<file path="config.mk">
export PLATFORM = asap7
export DESIGN_NAME = mem_interface
export DESIGN_NICKNAME = d
export VERILOG_FILES = /design/src/rtl/sam_pkg.sv /design/src/rtl/mem_interface.sv
export SDC_FILE = /design/constraint.sdc
export NUM_CORES = 1
export LEC_CHECK = 0
export BUFFER_PORTS_ARGS = -buffer_cell BUFx2_ASAP7_75t_R
export CAP_MARGIN = 0
export CORE_ASPECT_RATIO = 1.2
export CORE_MARGIN = 3
export CORE_UTILIZATION = 40
export CORNER = TC
export CTS_CLUSTER_DIAMETER = 10
export DETAILED_ROUTE_END_ITERATION = 7
export PLACE_DENSITY = 0.7
export SKIP_LAST_GASP = 1
export SYNTH_ARGS = -nofsm -noshare
export SYNTH_HDL_FRONTEND = slang
export SYNTH_SLANG_ARGS = --single-unit
</file>
<file path="constraint.sdc">
# times in ps, capacitances in fF
create_clock -name clk -period 230 [get_ports clk]
set_input_delay 11.5 -clock clk [delete_from_list [all_inputs] [get_ports clk]]
set_output_delay 11.5 -clock clk [all_outputs]
set_load 10 [all_outputs]
</file>
<file path="src/rtl/sam_pkg.sv">
// Shared definitions for the microcoded machine: memory sequencer state
// encoding, default datapath widths and control-word strobe positions.
package sam_pkg;

    localparam int SAM_ADDR_W = 12;
    localparam int SAM_DATA_W = 16;

    // Bit positions of the memory strobes inside the control-ROM word.
    localparam int CW_MEM_RD_BIT = 20;
    localparam int CW_MEM_WR_BIT = 21;

    typedef enum logic [1:0] {
        IDLE = 2'd0,
        REQ  = 2'd1,
        DONE = 2'd2,
        ERR  = 2'd3
    } mem_state_e;

endpackage

</file>
<file path="src/rtl/mem_interface.sv">
// Memory access sequencer: turns controller read/write strobes into a
// req/ack memory transaction, holds the controller via wait_, flags timeouts.
module mem_interface
    import sam_pkg::*;
#(
    parameter int ADDR_W   = SAM_ADDR_W,
    parameter int DATA_W   = SAM_DATA_W,
    parameter int MAX_WAIT = 15
) (
    input  logic              clk,
    input  logic              rst_n,
    input  logic              mem_rd,
    input  logic              mem_wr,
    input  logic [ADDR_W-1:0] mar_addr,
    input  logic [DATA_W-1:0] mbr_wdata,
    output logic              wait_,
    output logic [DATA_W-1:0] rdata,
    output logic              rdata_valid,
    output logic              timeout_err,
    output logic              mem_req,
    output logic              mem_we,
    output logic [ADDR_W-1:0] mem_addr,
    output logic [DATA_W-1:0] mem_wdata,
    input  logic [DATA_W-1:0] mem_rdata,
    input  logic              mem_ack
);

    mem_state_e        r_state;
    logic [7:0]        r_cnt;
    logic              r_req;
    logic              r_we;
    logic [ADDR_W-1:0] r_addr;
    logic [DATA_W-1:0] r_wdata;
    logic [DATA_W-1:0] r_rdata;
    logic              r_rdata_valid;
    logic              r_timeout;

    logic w_strobe;
    logic w_last;

    assign w_strobe = mem_rd | mem_wr;
    // Counter holds the number of ack-less REQ cycles already completed, so
    // this edge closes the MAX_WAIT-th one.
    assign w_last   = (r_cnt == 8'(MAX_WAIT - 1));

    always_ff @(posedge clk or negedge rst_n) begin
        if (!rst_n) begin
            r_state       <= IDLE;
            r_cnt         <= '0;
            r_req         <= 1'b0;
            r_we          <= 1'b0;
            r_addr        <= '0;
            r_wdata       <= '0;
            r_rdata       <= '0;
            r_rdata_valid <= 1'b0;
            r_timeout     <= 1'b0;
        end else begin
            r_rdata_valid <= 1'b0;
            case (r_state)
                IDLE: begin
                    if (w_strobe) begin
                        r_addr  <= mar_addr;
                        r_wdata <= mbr_wdata;
                        r_we    <= mem_wr;
                        r_cnt   <= '0;
                        r_req   <= 1'b1;
                        r_state <= REQ;
                    end
                end
                REQ: begin
                    if (mem_ack) begin
                        if (!r_we) begin
                            r_rdata       <= mem_rdata;
                            r_rdata_valid <= 1'b1;
                        end
                        r_req   <= 1'b0;
                        r_state <= DONE;
                    end else if (w_last) begin
                        if (!r_we) r_rdata <= '1;
                        r_timeout <= 1'b1;
                        r_req     <= 1'b0;
                        r_state   <= ERR;
                    end else begin
                        r_cnt <= r_cnt + 8'd1;
                    end
                end
                DONE:    r_state <= IDLE;
                ERR:     r_state <= IDLE;
                default: r_state <= IDLE;
            endcase
        end
    end

    assign wait_       = (r_state == REQ) || ((r_state == IDLE) && w_strobe);
    assign rdata       = r_rdata;
    assign rdata_valid = r_rdata_valid;
    assign timeout_err = r_timeout;
    assign mem_req     = r_req;
    assign mem_we      = r_we;
    assign mem_addr    = r_addr;
    assign mem_wdata   = r_wdata;

endmodule

</file>
==> results.py, run 1 <==
metrics = {
    "die": {
        "die_area_um2": 246,
        "core_area_um2": 89.8,
        "fp-row-count": 38,
        "start_util_pct": 41.6,
        "die-width_um": 14.8,
        "fp.dieH_um": 16.6,
        "io_pins": 98,
    },
    "route": {
        "drc": 0,
        "wire_per_inst_um": 1.84,
        "m4_wirelength_um": 110,
        "postRouteAntennaNets": 0,
        "via_per_inst": 5.50,
        "routed_wl_um": 1140,
        "wl_m2_um": 397,
        "dr_total_vias": 3393,
        "first_iter_violations": 58,
        "drt_pass1_iterations": 4,
        "m3_length_um": 525,
    },
    "setup_path": {
        "crit_fanout": 3,
        "critical_path_class": "flop to primary output",
        "cp_data_arrival_time_ps": 245,
        "path_buf_inv": 2,
        "crit_path_start_kind": "flop",
        "cp_slowest_stage_delay_ps": 68,
        "critPathCaptureType": "primary output",
        "cp_common_cell": "BUFx6f",
        "critPathTopFamily": "compound AO/OA/AOI/OAI gates",
        "cp_data_required_time_ps": 219,
        "critical-path-slowest-cell": "DFFASRHQNx1",
        "crit_chain": "OA211x2, BUFx6f, AO21x2, BUFx6f",
    },
    "cts": {
        "htreeDepth": 3,
        "clock_path_buffers": 2,
        "cts_root_buf": "BUFx2",
        "cts.sink_count": 58,
        "clk_latency_ps": 61,
        "clk_pin_slew_worst_paths_ps": 29,
        "cts_buffers": 9,
        "tritoncts": "built",
    },
    "sta": {
        "tightest_slew_ps": 130,
        "fin_setup_tns_ps": -148,
        "fmax_ghz": 3.90,
        "drv_slew": 0,
        "fin_skew_ps": 5.40,
        "setup_viol": 24,
        "worst_slack_ps": -26.5,
        "relSlewSlack_pct": 59.2,
        "hold_viol": 0,
        "finalCriticalPeriod_ps": 257,
        "grt_setup_unrepaired": "true",
        "finalCritPeriodShare_pct": 112,
    },
    "grt": {
        "grt_pass1_vias": 3233,
        "grt_pass1_wl_um": 1690,
        "track_usage_pct": 5.47,
        "grt_overflow": 0,
        "grt_max_degree": 59,
    },
    "pwr": {
        "p_leak_uw": 0.0464,
        "cellPowerDensity_nw_per_um2": 28700,
        "vdd_ir_drop_max_v": 0.00910,
    },
    "hold_path": {
        "hp-class": "input port to async pin",
    },
    "synth": {
        "netlist_area_um2": 37.4,
        "ys_seq_area_share_pct": 58.8,
        "synth_cells": 241,
        "synth-warning-count": 1,
        "postSynthAreaPerCell_um2": 0.155,
        "synth-seq-cells": 58,
        "synth.distinct_cells": 29,
    },
    "placement": {
        "dp_hpwl_um": 761,
        "place_congestion": 0.505,
        "port_buffers": 97,
        "placed_area_um2": 50.3,
    },
    "outcome": {
        "status": "complete, but fails checks",
        "violations": "negative setup slack",
    },
    "flow_run": {
        "maxCapViolCount": 0,
    },
    "finish": {
        "syn_to_final_growth_pct": 66.1,
        "fill_cells": 439,
        "drive_gt1_share_pct": 60.1,
        "final_nets": 586,
        "stdcell_area_um2": 62.1,
        "antenna_cells": 0,
    },
}
cell usage after synthesis:
library cell  instances  share of area, %
AND2x2               32               7.5
INVx2                 1              0.16
AND4x1                1              0.27
OR5x2                 1              0.35
AND5x1                1              0.31
AND3x1                6               1.4
OR2x2                 1              0.23
OR3x1                 3              0.70
NAND2x1               1              0.23
INVx1                58               6.8
OAI21x1               3              0.94
NOR2x1                1              0.23
AOI21x1               1              0.31
AO32x1                1              0.31
DFFASRHQNx1          58                59
AO21x1               32               7.5
OA21x2                1              0.27
OR2x4                 1              0.31
OA22x2               16               6.2
OA211x2               3              0.94
BUFx6f                1              0.39
BUFx2                 9               1.8
NAND3x1               1              0.43
TIEHIx1               1              0.12
AND5x2                1              0.78
AO31x2                1              0.62
XNOR2x2               3               1.3
AND2x4                1              0.39
NOR2x2                1              0.39
sequential cells by signal (all words and copies together) (netlist names):
name,flops
mem_we,1
timeout_err,1
mem_wdata,16
rdata_valid,1
mem_req,1
rdata,16
r_cnt,8
mem_addr,12
r_state,2
timing repair:
item                       CTS  global route
gates resized for setup      9            15
setup buffers                5             2
pin swaps                   17            16
hold endpoints to repair   106            11
gates cloned                 3             1
hold buffers               101            11
setup endpoints to repair   25            54
per-stage QoR:
step | hold slack [ps] | total power, uW | util, % | worst slack, ps | instances
2_1_floorplan | -9.66 | 1280 | - | -17.4 | 298
3_3_place_gp | 38.9 | 1500 | 56.1 | -11.4 | 479
3_5_place_dp | 39.2 | 1510 | 56.1 | -13.1 | 479
4_1_cts | -0.372 | 1770 | 67.3 | -41.5 | 603
5_1_grt | 0.246 | 1840 | 69.2 | -37.7 | 617
6_report | 3.10 | 1780 | 69.2 | -26.5 | 617
report_power, final:
| group | internal, uW | switching [uW] | leakage, uW | total [uW] |
|---|---|---|---|---|
| clock network | 106 | 102 | 0.00178 | 208 |
| registers | 463 | 46.9 | 0.00996 | 510 |
| logic | 349 | 712 | 0.0347 | 1060 |
worst register-to-register path, stage by stage, from the launching register on:
cell and delay, ps:
DFFASRHQNx1 66, BUFx3 26, INVx4 9, OR3x2 46, AND3x4 34, XNOR2x2 29
AND2x2 19
cell families after synthesis:
family                    after synthesis  share of synthesized area (%)
and+or+nand+nor                        52                           13.5
other                                   1                          0.117
AOI/OAI and AO/OA                      58                           17.1
buffers and inverters                  69                           9.09
DFF                                    58                           58.8
xor gates and xnor gates                3                           1.29
worst paths after layout:
check                         startpoint            end  slack (ps)  cells past startpoint
min in group clk           mem_rdata[13]      rdata[13]           6                      4
hold reg to reg                  mem_req        mem_req          56                      1
setup reg to reg              r_state[0]       r_cnt[4]         -15                      6
setup / recovery              r_state[0]          wait_         -27                      4
max in group asynchronous          rst_n  mem_wdata[10]         163                      6
hold / removal                     rst_n  mem_wdata[12]           3                      5
area by class of cell:
class	count	area, um^2	share of cell area, %
inverter	59	2.67	4.30
timing repair buffer	237	18.4	29.6
tie	58	2.54	4.09
clock inverter	1	0.0729	0.117
tap	76	2.22	3.57
clock buffer	14	1.46	2.35
multi-input combinational	114	12.7	20.5
sequential	58	22.0	35.4
cells in the final DEF, fill, tap and decap left out, types with 4 or more instances in the layout:
cell         netlist  routed
OA22x2            16      16
AND3x1             6       4
BUFx6f             1       8
AND2x2            32      31
BUFx2              9     218
DFFASRHQNx1       58      58
BUFx3              0      18
TIEHIx1            1      58
INVx1             58      56
AO21x1            32      31
metal layers:
metal	vias to the layer above	GRT usage [%]	share of wire [%]
M2	1773	10.5	35
M4	98	2.13	9.7
M7	-	0	0
M3	227	10.2	46
M6	0	0	0
M5	4	4.14	9.2
M1	1291	-	-
No activity file was read; power rests on OpenSTA's default activity.
==> run 2, diff against run 1 <==
PLACE_DENSITY = not set   (was 0.7)
PLACE_DENSITY_LB_ADDON = 0.05   (was not set)
==> run 2 against run 1 <==
Net effect: the run still ends with negative setup slack unresolved; clock skew up 0.24 ps; critical path type is now flop to flop; global-route usage down 0.24 points; sequential power about the same; core utilization down 1.8 points; largest cell class unchanged; sequential cell count unchanged; critical path depth up 2; via count down 2.0%; maximum frequency up 3.1%; routed wire length down 3.5%.
==> results.py, run 2 (synthesized netlist as in run 1, its figures left out) <==
metrics = {
    "outcome": {
        "status": "complete, but fails checks",
        "violations": "negative setup slack",
    },
    "placement": {
        "place_congestion": 0.528,
        "pre_cts_ws_ps": -17.1,
        "dp_hpwl_um": 778,
        "placed_area_um2": 49.8,
        "port_buffers": 97,
    },
    "setup_path": {
        "critical_path_class": "flop to flop",
        "critPathTopFamily": "simple AND/OR/NAND/NOR gates",
        "critPathLaunch": "r_state[0]",
        "crit_path_start_kind": "flop",
        "cp_data_arrival_time_ps": 293,
        "cp_data_required_time_ps": 274,
        "cp_slowest_stage_delay_ps": 70,
        "crit_chain": "BUFx3, INVx3, OR3x1, AND3x2, AND5x1, AO21x1",
        "critPathCaptureType": "flop",
        "critical-path-slowest-cell": "DFFASRHQNx1",
        "path_buf_inv": 2,
        "r2r_start": "r_state[0]",
        "crit_fanout": 4,
    },
    "cts": {
        "clk_latency_ps": 61,
        "cts_buffers": 9,
        "cts.sink_count": 58,
        "clock_path_buffers": 2,
        "cts_root_buf": "BUFx2",
        "htreeDepth": 3,
        "clk_pin_slew_worst_paths_ps": 29,
        "tritoncts": "built",
    },
    "route": {
        "postRouteAntennaNets": 0,
        "dr_total_vias": 3324,
        "via_per_inst": 5.44,
        "drc": 0,
        "routed_wl_um": 1100,
        "wire_per_inst_um": 1.80,
        "drt_pass1_iterations": 4,
        "first_iter_violations": 64,
    },
    "pwr": {
        "comb_power_share_pct": 59.3,
        "p_leak_uw": 0.0437,
        "p_int_uw": 895,
        "p_seq_share_pct": 29.1,
        "p_sw_uw": 848,
        "power_frac_clock_pct": 11.7,
        "vdd_ir_drop_max_v": 0.0101,
        "cellPowerDensity_nw_per_um2": 28800,
        "switching_share_pct": 48.6,
    },
    "grt": {
        "grt_pass1_wl_um": 1630,
        "track_usage_pct": 5.23,
        "grt_pass1_vias": 3149,
        "grt_overflow": 0,
        "grt_max_degree": 33,
    },
    "sta": {
        "grt_setup_unrepaired": "true",
        "tightest_slew_ps": 97.6,
        "relSlewSlack_pct": 69.5,
        "fin_setup_tns_ps": -230,
        "worst_slack_ps": -18.9,
        "drv_slew": 0,
        "hold_viol": 0,
        "fmax_ghz": 4.02,
        "setup_viol": 25,
        "finalCriticalPeriod_ps": 249,
        "fin_skew_ps": 5.63,
        "holdWs_ps": 5.20,
        "finalCritPeriodShare_pct": 108,
    },
    "finish": {
        "fill_cells": 516,
        "final_nets": 579,
        "drive_gt1_share_pct": 58.7,
        "post-route-util_pct": 67.3,
        "syn_to_final_growth_pct": 61.8,
        "final_cell_mix": "219 x BUFx2, 58 x DFFASRHQNx1, 58 x TIEHIx1",
        "layout_commonest_cell": "BUFx2",
        "stdcell_area_um2": 60.4,
        "antenna_cells": 0,
    },
    "die": {
        "start_util_pct": 41.6,
        "core_area_um2": 89.8,
        "fp.dieH_um": 16.6,
        "io_pins": 98,
        "fp-row-count": 38,
        "die-width_um": 14.8,
        "die_area_um2": 246,
    },
    "hold_path": {
        "hp-class": "input port to flop",
        "min-delay-start": "mem_rdata[15]",
    },
    "flow_run": {
        "maxCapViolCount": 0,
    },
}
## run 2: final timing paths
| path | slack [ps] | end | depth (start not counted) |
|---|---|---|---|
| hold / removal | 5 | rdata[15] | 4 |
| min in group asynchronous | 8 | mem_addr[0] | 5 |
| setup reg to reg | -19 | r_cnt[7] | 6 |
| setup / recovery | -19 | r_cnt[7] | 6 |
| max in group asynchronous | 168 | rdata[6] | 5 |
| hold reg to reg | 57 | mem_req | 1 |
## run 2: stage by stage
| stage | cells | power (uW) |
|---|---|---|
| floorplan | 298 | 1280 |
| global placement | 474 | 1490 |
| detailed placement | 474 | 1500 |
| CTS | 590 | 1740 |
| global route | 611 | 1800 |
| finish | 611 | 1740 |
## run 2: final cells by class
class / count / area (um^2) / area share (%)
tie: 58 / 2.54 / 4.20
tap: 76 / 2.22 / 3.67
sequential: 58 / 22.0 / 36.4
timing repair buffer: 230 / 17.5 / 28.9
clock buffer: 15 / 1.43 / 2.36
inverter: 59 / 2.62 / 4.34
multi-input combinational: 114 / 12.1 / 20.1
clock inverter: 1 / 0.0729 / 0.121
## run 2: metal layers
layer	wire (um)	vias to the layer above	track usage (%)
M5	112	2	3.82
M1	-	1279	-
M4	126	70	2.93
M3	479	191	9.43
M2	379	1782	9.75
M7	0	-	0
M6	0	0	0
## run 2: what timing repair did
item                                   in CTS  in global routing
setup buffers                               6                  3
pin swaps                                  27                  7
resized for setup                           5                  1
endpoints found under the hold margin      69                 18
gates cloned                                1                  0
hold buffers                               93                 18
setup endpoints to repair                  40                 46
## run 2: worst register-to-register path: cells and delay by family, from the launching register on
family                 cells  stage delay (ps)
and+or+nand+nor            3              105
DFF                        1               70
buffers and inverters      2               40
AOI/OAI and AO/OA          1               17
## run 2: power by group through the flow
stage	clock [uW]	sequential, uW	combinational (uW)
2_1_floorplan	0	516	759
3_3_place_gp	0	519	976
3_5_place_dp	0	521	978
4_1_cts	206	511	1020
5_1_grt	218	513	1070
6_report	203	507	1030
==> run 3, diff against run 2 <==
PLACE_DENSITY = 0.69   (was not set)
PLACE_DENSITY_LB_ADDON = not set   (was 0.05)
REMOVE_ABC_BUFFERS = 1   (was not set)
==> run 3 against run 2 <==
Net effect: the run still ends with negative setup slack unresolved; maximum frequency grew 3.5%; via count shrank 0.57%; final cell count shrank 0.65%; setup slack gained 8.5 ps; critical endpoint is now wait_.
==> results.py, run 3 (synthesized netlist as in run 1, its figures left out) <==
metrics = {
    "finish": {
        "drive_gt1_share_pct": 58.4,
        "instances_no_fill": 607,
        "antenna_cells": 0,
        "final_nets": 577,
        "layout_commonest_cell": "BUFx2",
        "syn_to_final_growth_pct": 63.7,
        "final_cell_mix": "210 x BUFx2, 58 x DFFASRHQNx1, 58 x TIEHIx1",
        "fill_cells": 461,
    },
    "sta": {
        "drv_slew": 0,
        "relSlewSlack_pct": 73.1,
        "fin_skew_ps": 4.42,
        "finalCriticalPeriod_ps": 240,
        "setup_viol": 24,
        "fmax_ghz": 4.16,
        "tightest_slew_ps": 86.1,
        "hold_viol": 0,
        "grt_setup_unrepaired": "true",
        "worst_slack_ps": -10.4,
        "finalCritPeriodShare_pct": 105,
    },
    "die": {
        "die_area_um2": 246,
        "die-width_um": 14.8,
        "fp-row-count": 38,
        "fp.dieH_um": 16.6,
        "start_util_pct": 41.6,
        "io_pins": 98,
        "core_area_um2": 89.8,
    },
    "route": {
        "routed_wl_um": 1120,
        "drt_pass1_iterations": 4,
        "drc": 0,
        "wire_per_inst_um": 1.85,
        "dr_total_vias": 3305,
        "first_iter_violations": 71,
        "via_per_inst": 5.44,
        "postRouteAntennaNets": 0,
    },
    "outcome": {
        "status": "complete, but fails checks",
        "violations": "negative setup slack",
    },
    "placement": {
        "dp_hpwl_um": 773,
        "port_buffers": 97,
        "place_congestion": 0.527,
        "place_inst": 475,
    },
    "grt": {
        "grt_max_degree": 39,
        "grt_overflow": 0,
        "track_usage_pct": 5.31,
        "grt_pass1_wl_um": 1660,
        "grt_pass1_vias": 3096,
    },
    "flow_run": {
        "maxCapViolCount": 0,
    },
    "pwr": {
        "p_sw_uw": 858,
        "comb_power_share_pct": 59.4,
        "cellPowerDensity_nw_per_um2": 28900,
        "power_uw": 1770,
        "power_frac_clock_pct": 11.7,
        "vdd_ir_drop_max_v": 0.00935,
        "p_seq_share_pct": 28.9,
        "p_leak_uw": 0.0458,
        "switching_share_pct": 48.5,
        "p_int_uw": 910,
    },
    "setup_path": {
        "crit_chain": "OA211x2, AO21x1, BUFx6f",
        "crit_fanout": 4,
        "critPathTopFamily": "compound AO/OA/AOI/OAI gates",
        "cp_data_arrival_time_ps": 229,
        "cp_slowest_stage_delay_ps": 71,
        "critical-path-slowest-cell": "DFFASRHQNx1",
        "crit_path_start_kind": "flop",
        "r2r_cells": 5,
        "r2r_start": "r_state[1]",
        "reg2reg_setup_slack_ps": -8,
        "cp.depth": 3,
        "cp_data_required_time_ps": 219,
        "critPathCaptureType": "primary output",
        "path_buf_inv": 1,
        "critPathLaunch": "r_state[1]",
        "critical_path_class": "flop to primary output",
        "worstReg2RegEnd": "rdata[3]",
    },
    "cts": {
        "cts.sink_count": 58,
        "clk_latency_ps": 60,
        "cts_buffers": 9,
        "clock_path_buffers": 2,
        "htreeDepth": 3,
        "cts_root_buf": "BUFx2",
        "clk_pin_slew_worst_paths_ps": 28,
        "tritoncts": "built",
    },
    "hold_path": {
        "min_path_cells": 4,
        "hp-class": "input port to flop",
        "holdPathEnd": "rdata[14]",
        "min-delay-start": "mem_rdata[14]",
    },
}
[run 3: changes by cell type in the layout (fill, tap and decap cells not counted), sizes merged]
cell | before | now
NAND2 | 1 | 2
BUF | 245 | 240
[run 3: repair_timing]
action	CTS	global route
gates resized for setup	19	13
endpoints found under the hold margin	68	13
hold buffers	92	13
setup endpoints to repair	52	54
cloned	3	1
pin swaps	24	8
setup buffers	5	4
[run 3: layout make-up]
cell class / count / area [um^2] / share of cell area, %
Sequential cell: 58 / 22.0 / 35.9
Timing Repair Buffer: 227 / 17.5 / 28.7
Multi-Input combinational cell: 115 / 12.8 / 20.9
Inverter: 59 / 2.64 / 4.31
Tie cell: 58 / 2.54 / 4.15
Tap cell: 76 / 2.22 / 3.62
Clock buffer: 13 / 1.41 / 2.31
Clock inverter: 1 / 0.0729 / 0.119
[run 3: per-layer routing]
layer  vias up  wire length (um)  GRT usage, %
M6           0                 0             0
M7           -                 0             0
M3         242               513          9.87
M5           2                88          3.48
M2        1722               389          10.0
M1        1274                 -             -
M4          65               132          2.86
[run 3: power groups by stage]
stage,clock network [uW],logic (uW),registers (uW)
final,207,1050,511
after global routing,219,1090,518
after CTS,209,1040,510
after detailed placement,0,973,521
after global placement,0,967,519
after floorplan,0,744,516
[run 3: tightest hold or removal path, delay by kind of cell]
kind / cells / cell delay, ps
buf+inv: 3 / 49
compound gates: 1 / 22
[run 3: stage by stage]
| step | worst slack, ps | TNS [ps] | utilization, % | area [um^2] | hold slack (ps) |
|---|---|---|---|---|---|
| after floorplan | -135 | -3693 | - | 39.1 | -9.66 |
| after global placement | -11.9 | -331 | 55.4 | 49.7 | 28.1 |
| after detailed placement | -16.3 | -520 | 55.4 | 49.7 | 28.5 |
| after CTS | -19.9 | -193 | 65.9 | 59.1 | 0.178 |
| after global routing | -22.5 | -340 | 68.1 | 61.2 | 0.0402 |
| final | -10.4 | -146 | 68.1 | 61.2 | 4.82 |
[run 3: worst max path at each step]
| stage | endpoint | slack (ps) |
|---|---|---|
| final | wait_ | -10 |
| after global routing | wait_ | -22 |
| after CTS | wait_ | -20 |
| after detailed placement | rdata[10] | -16 |
| after global placement | rdata[3] | -12 |
| after floorplan | r_cnt[7] | -135 |
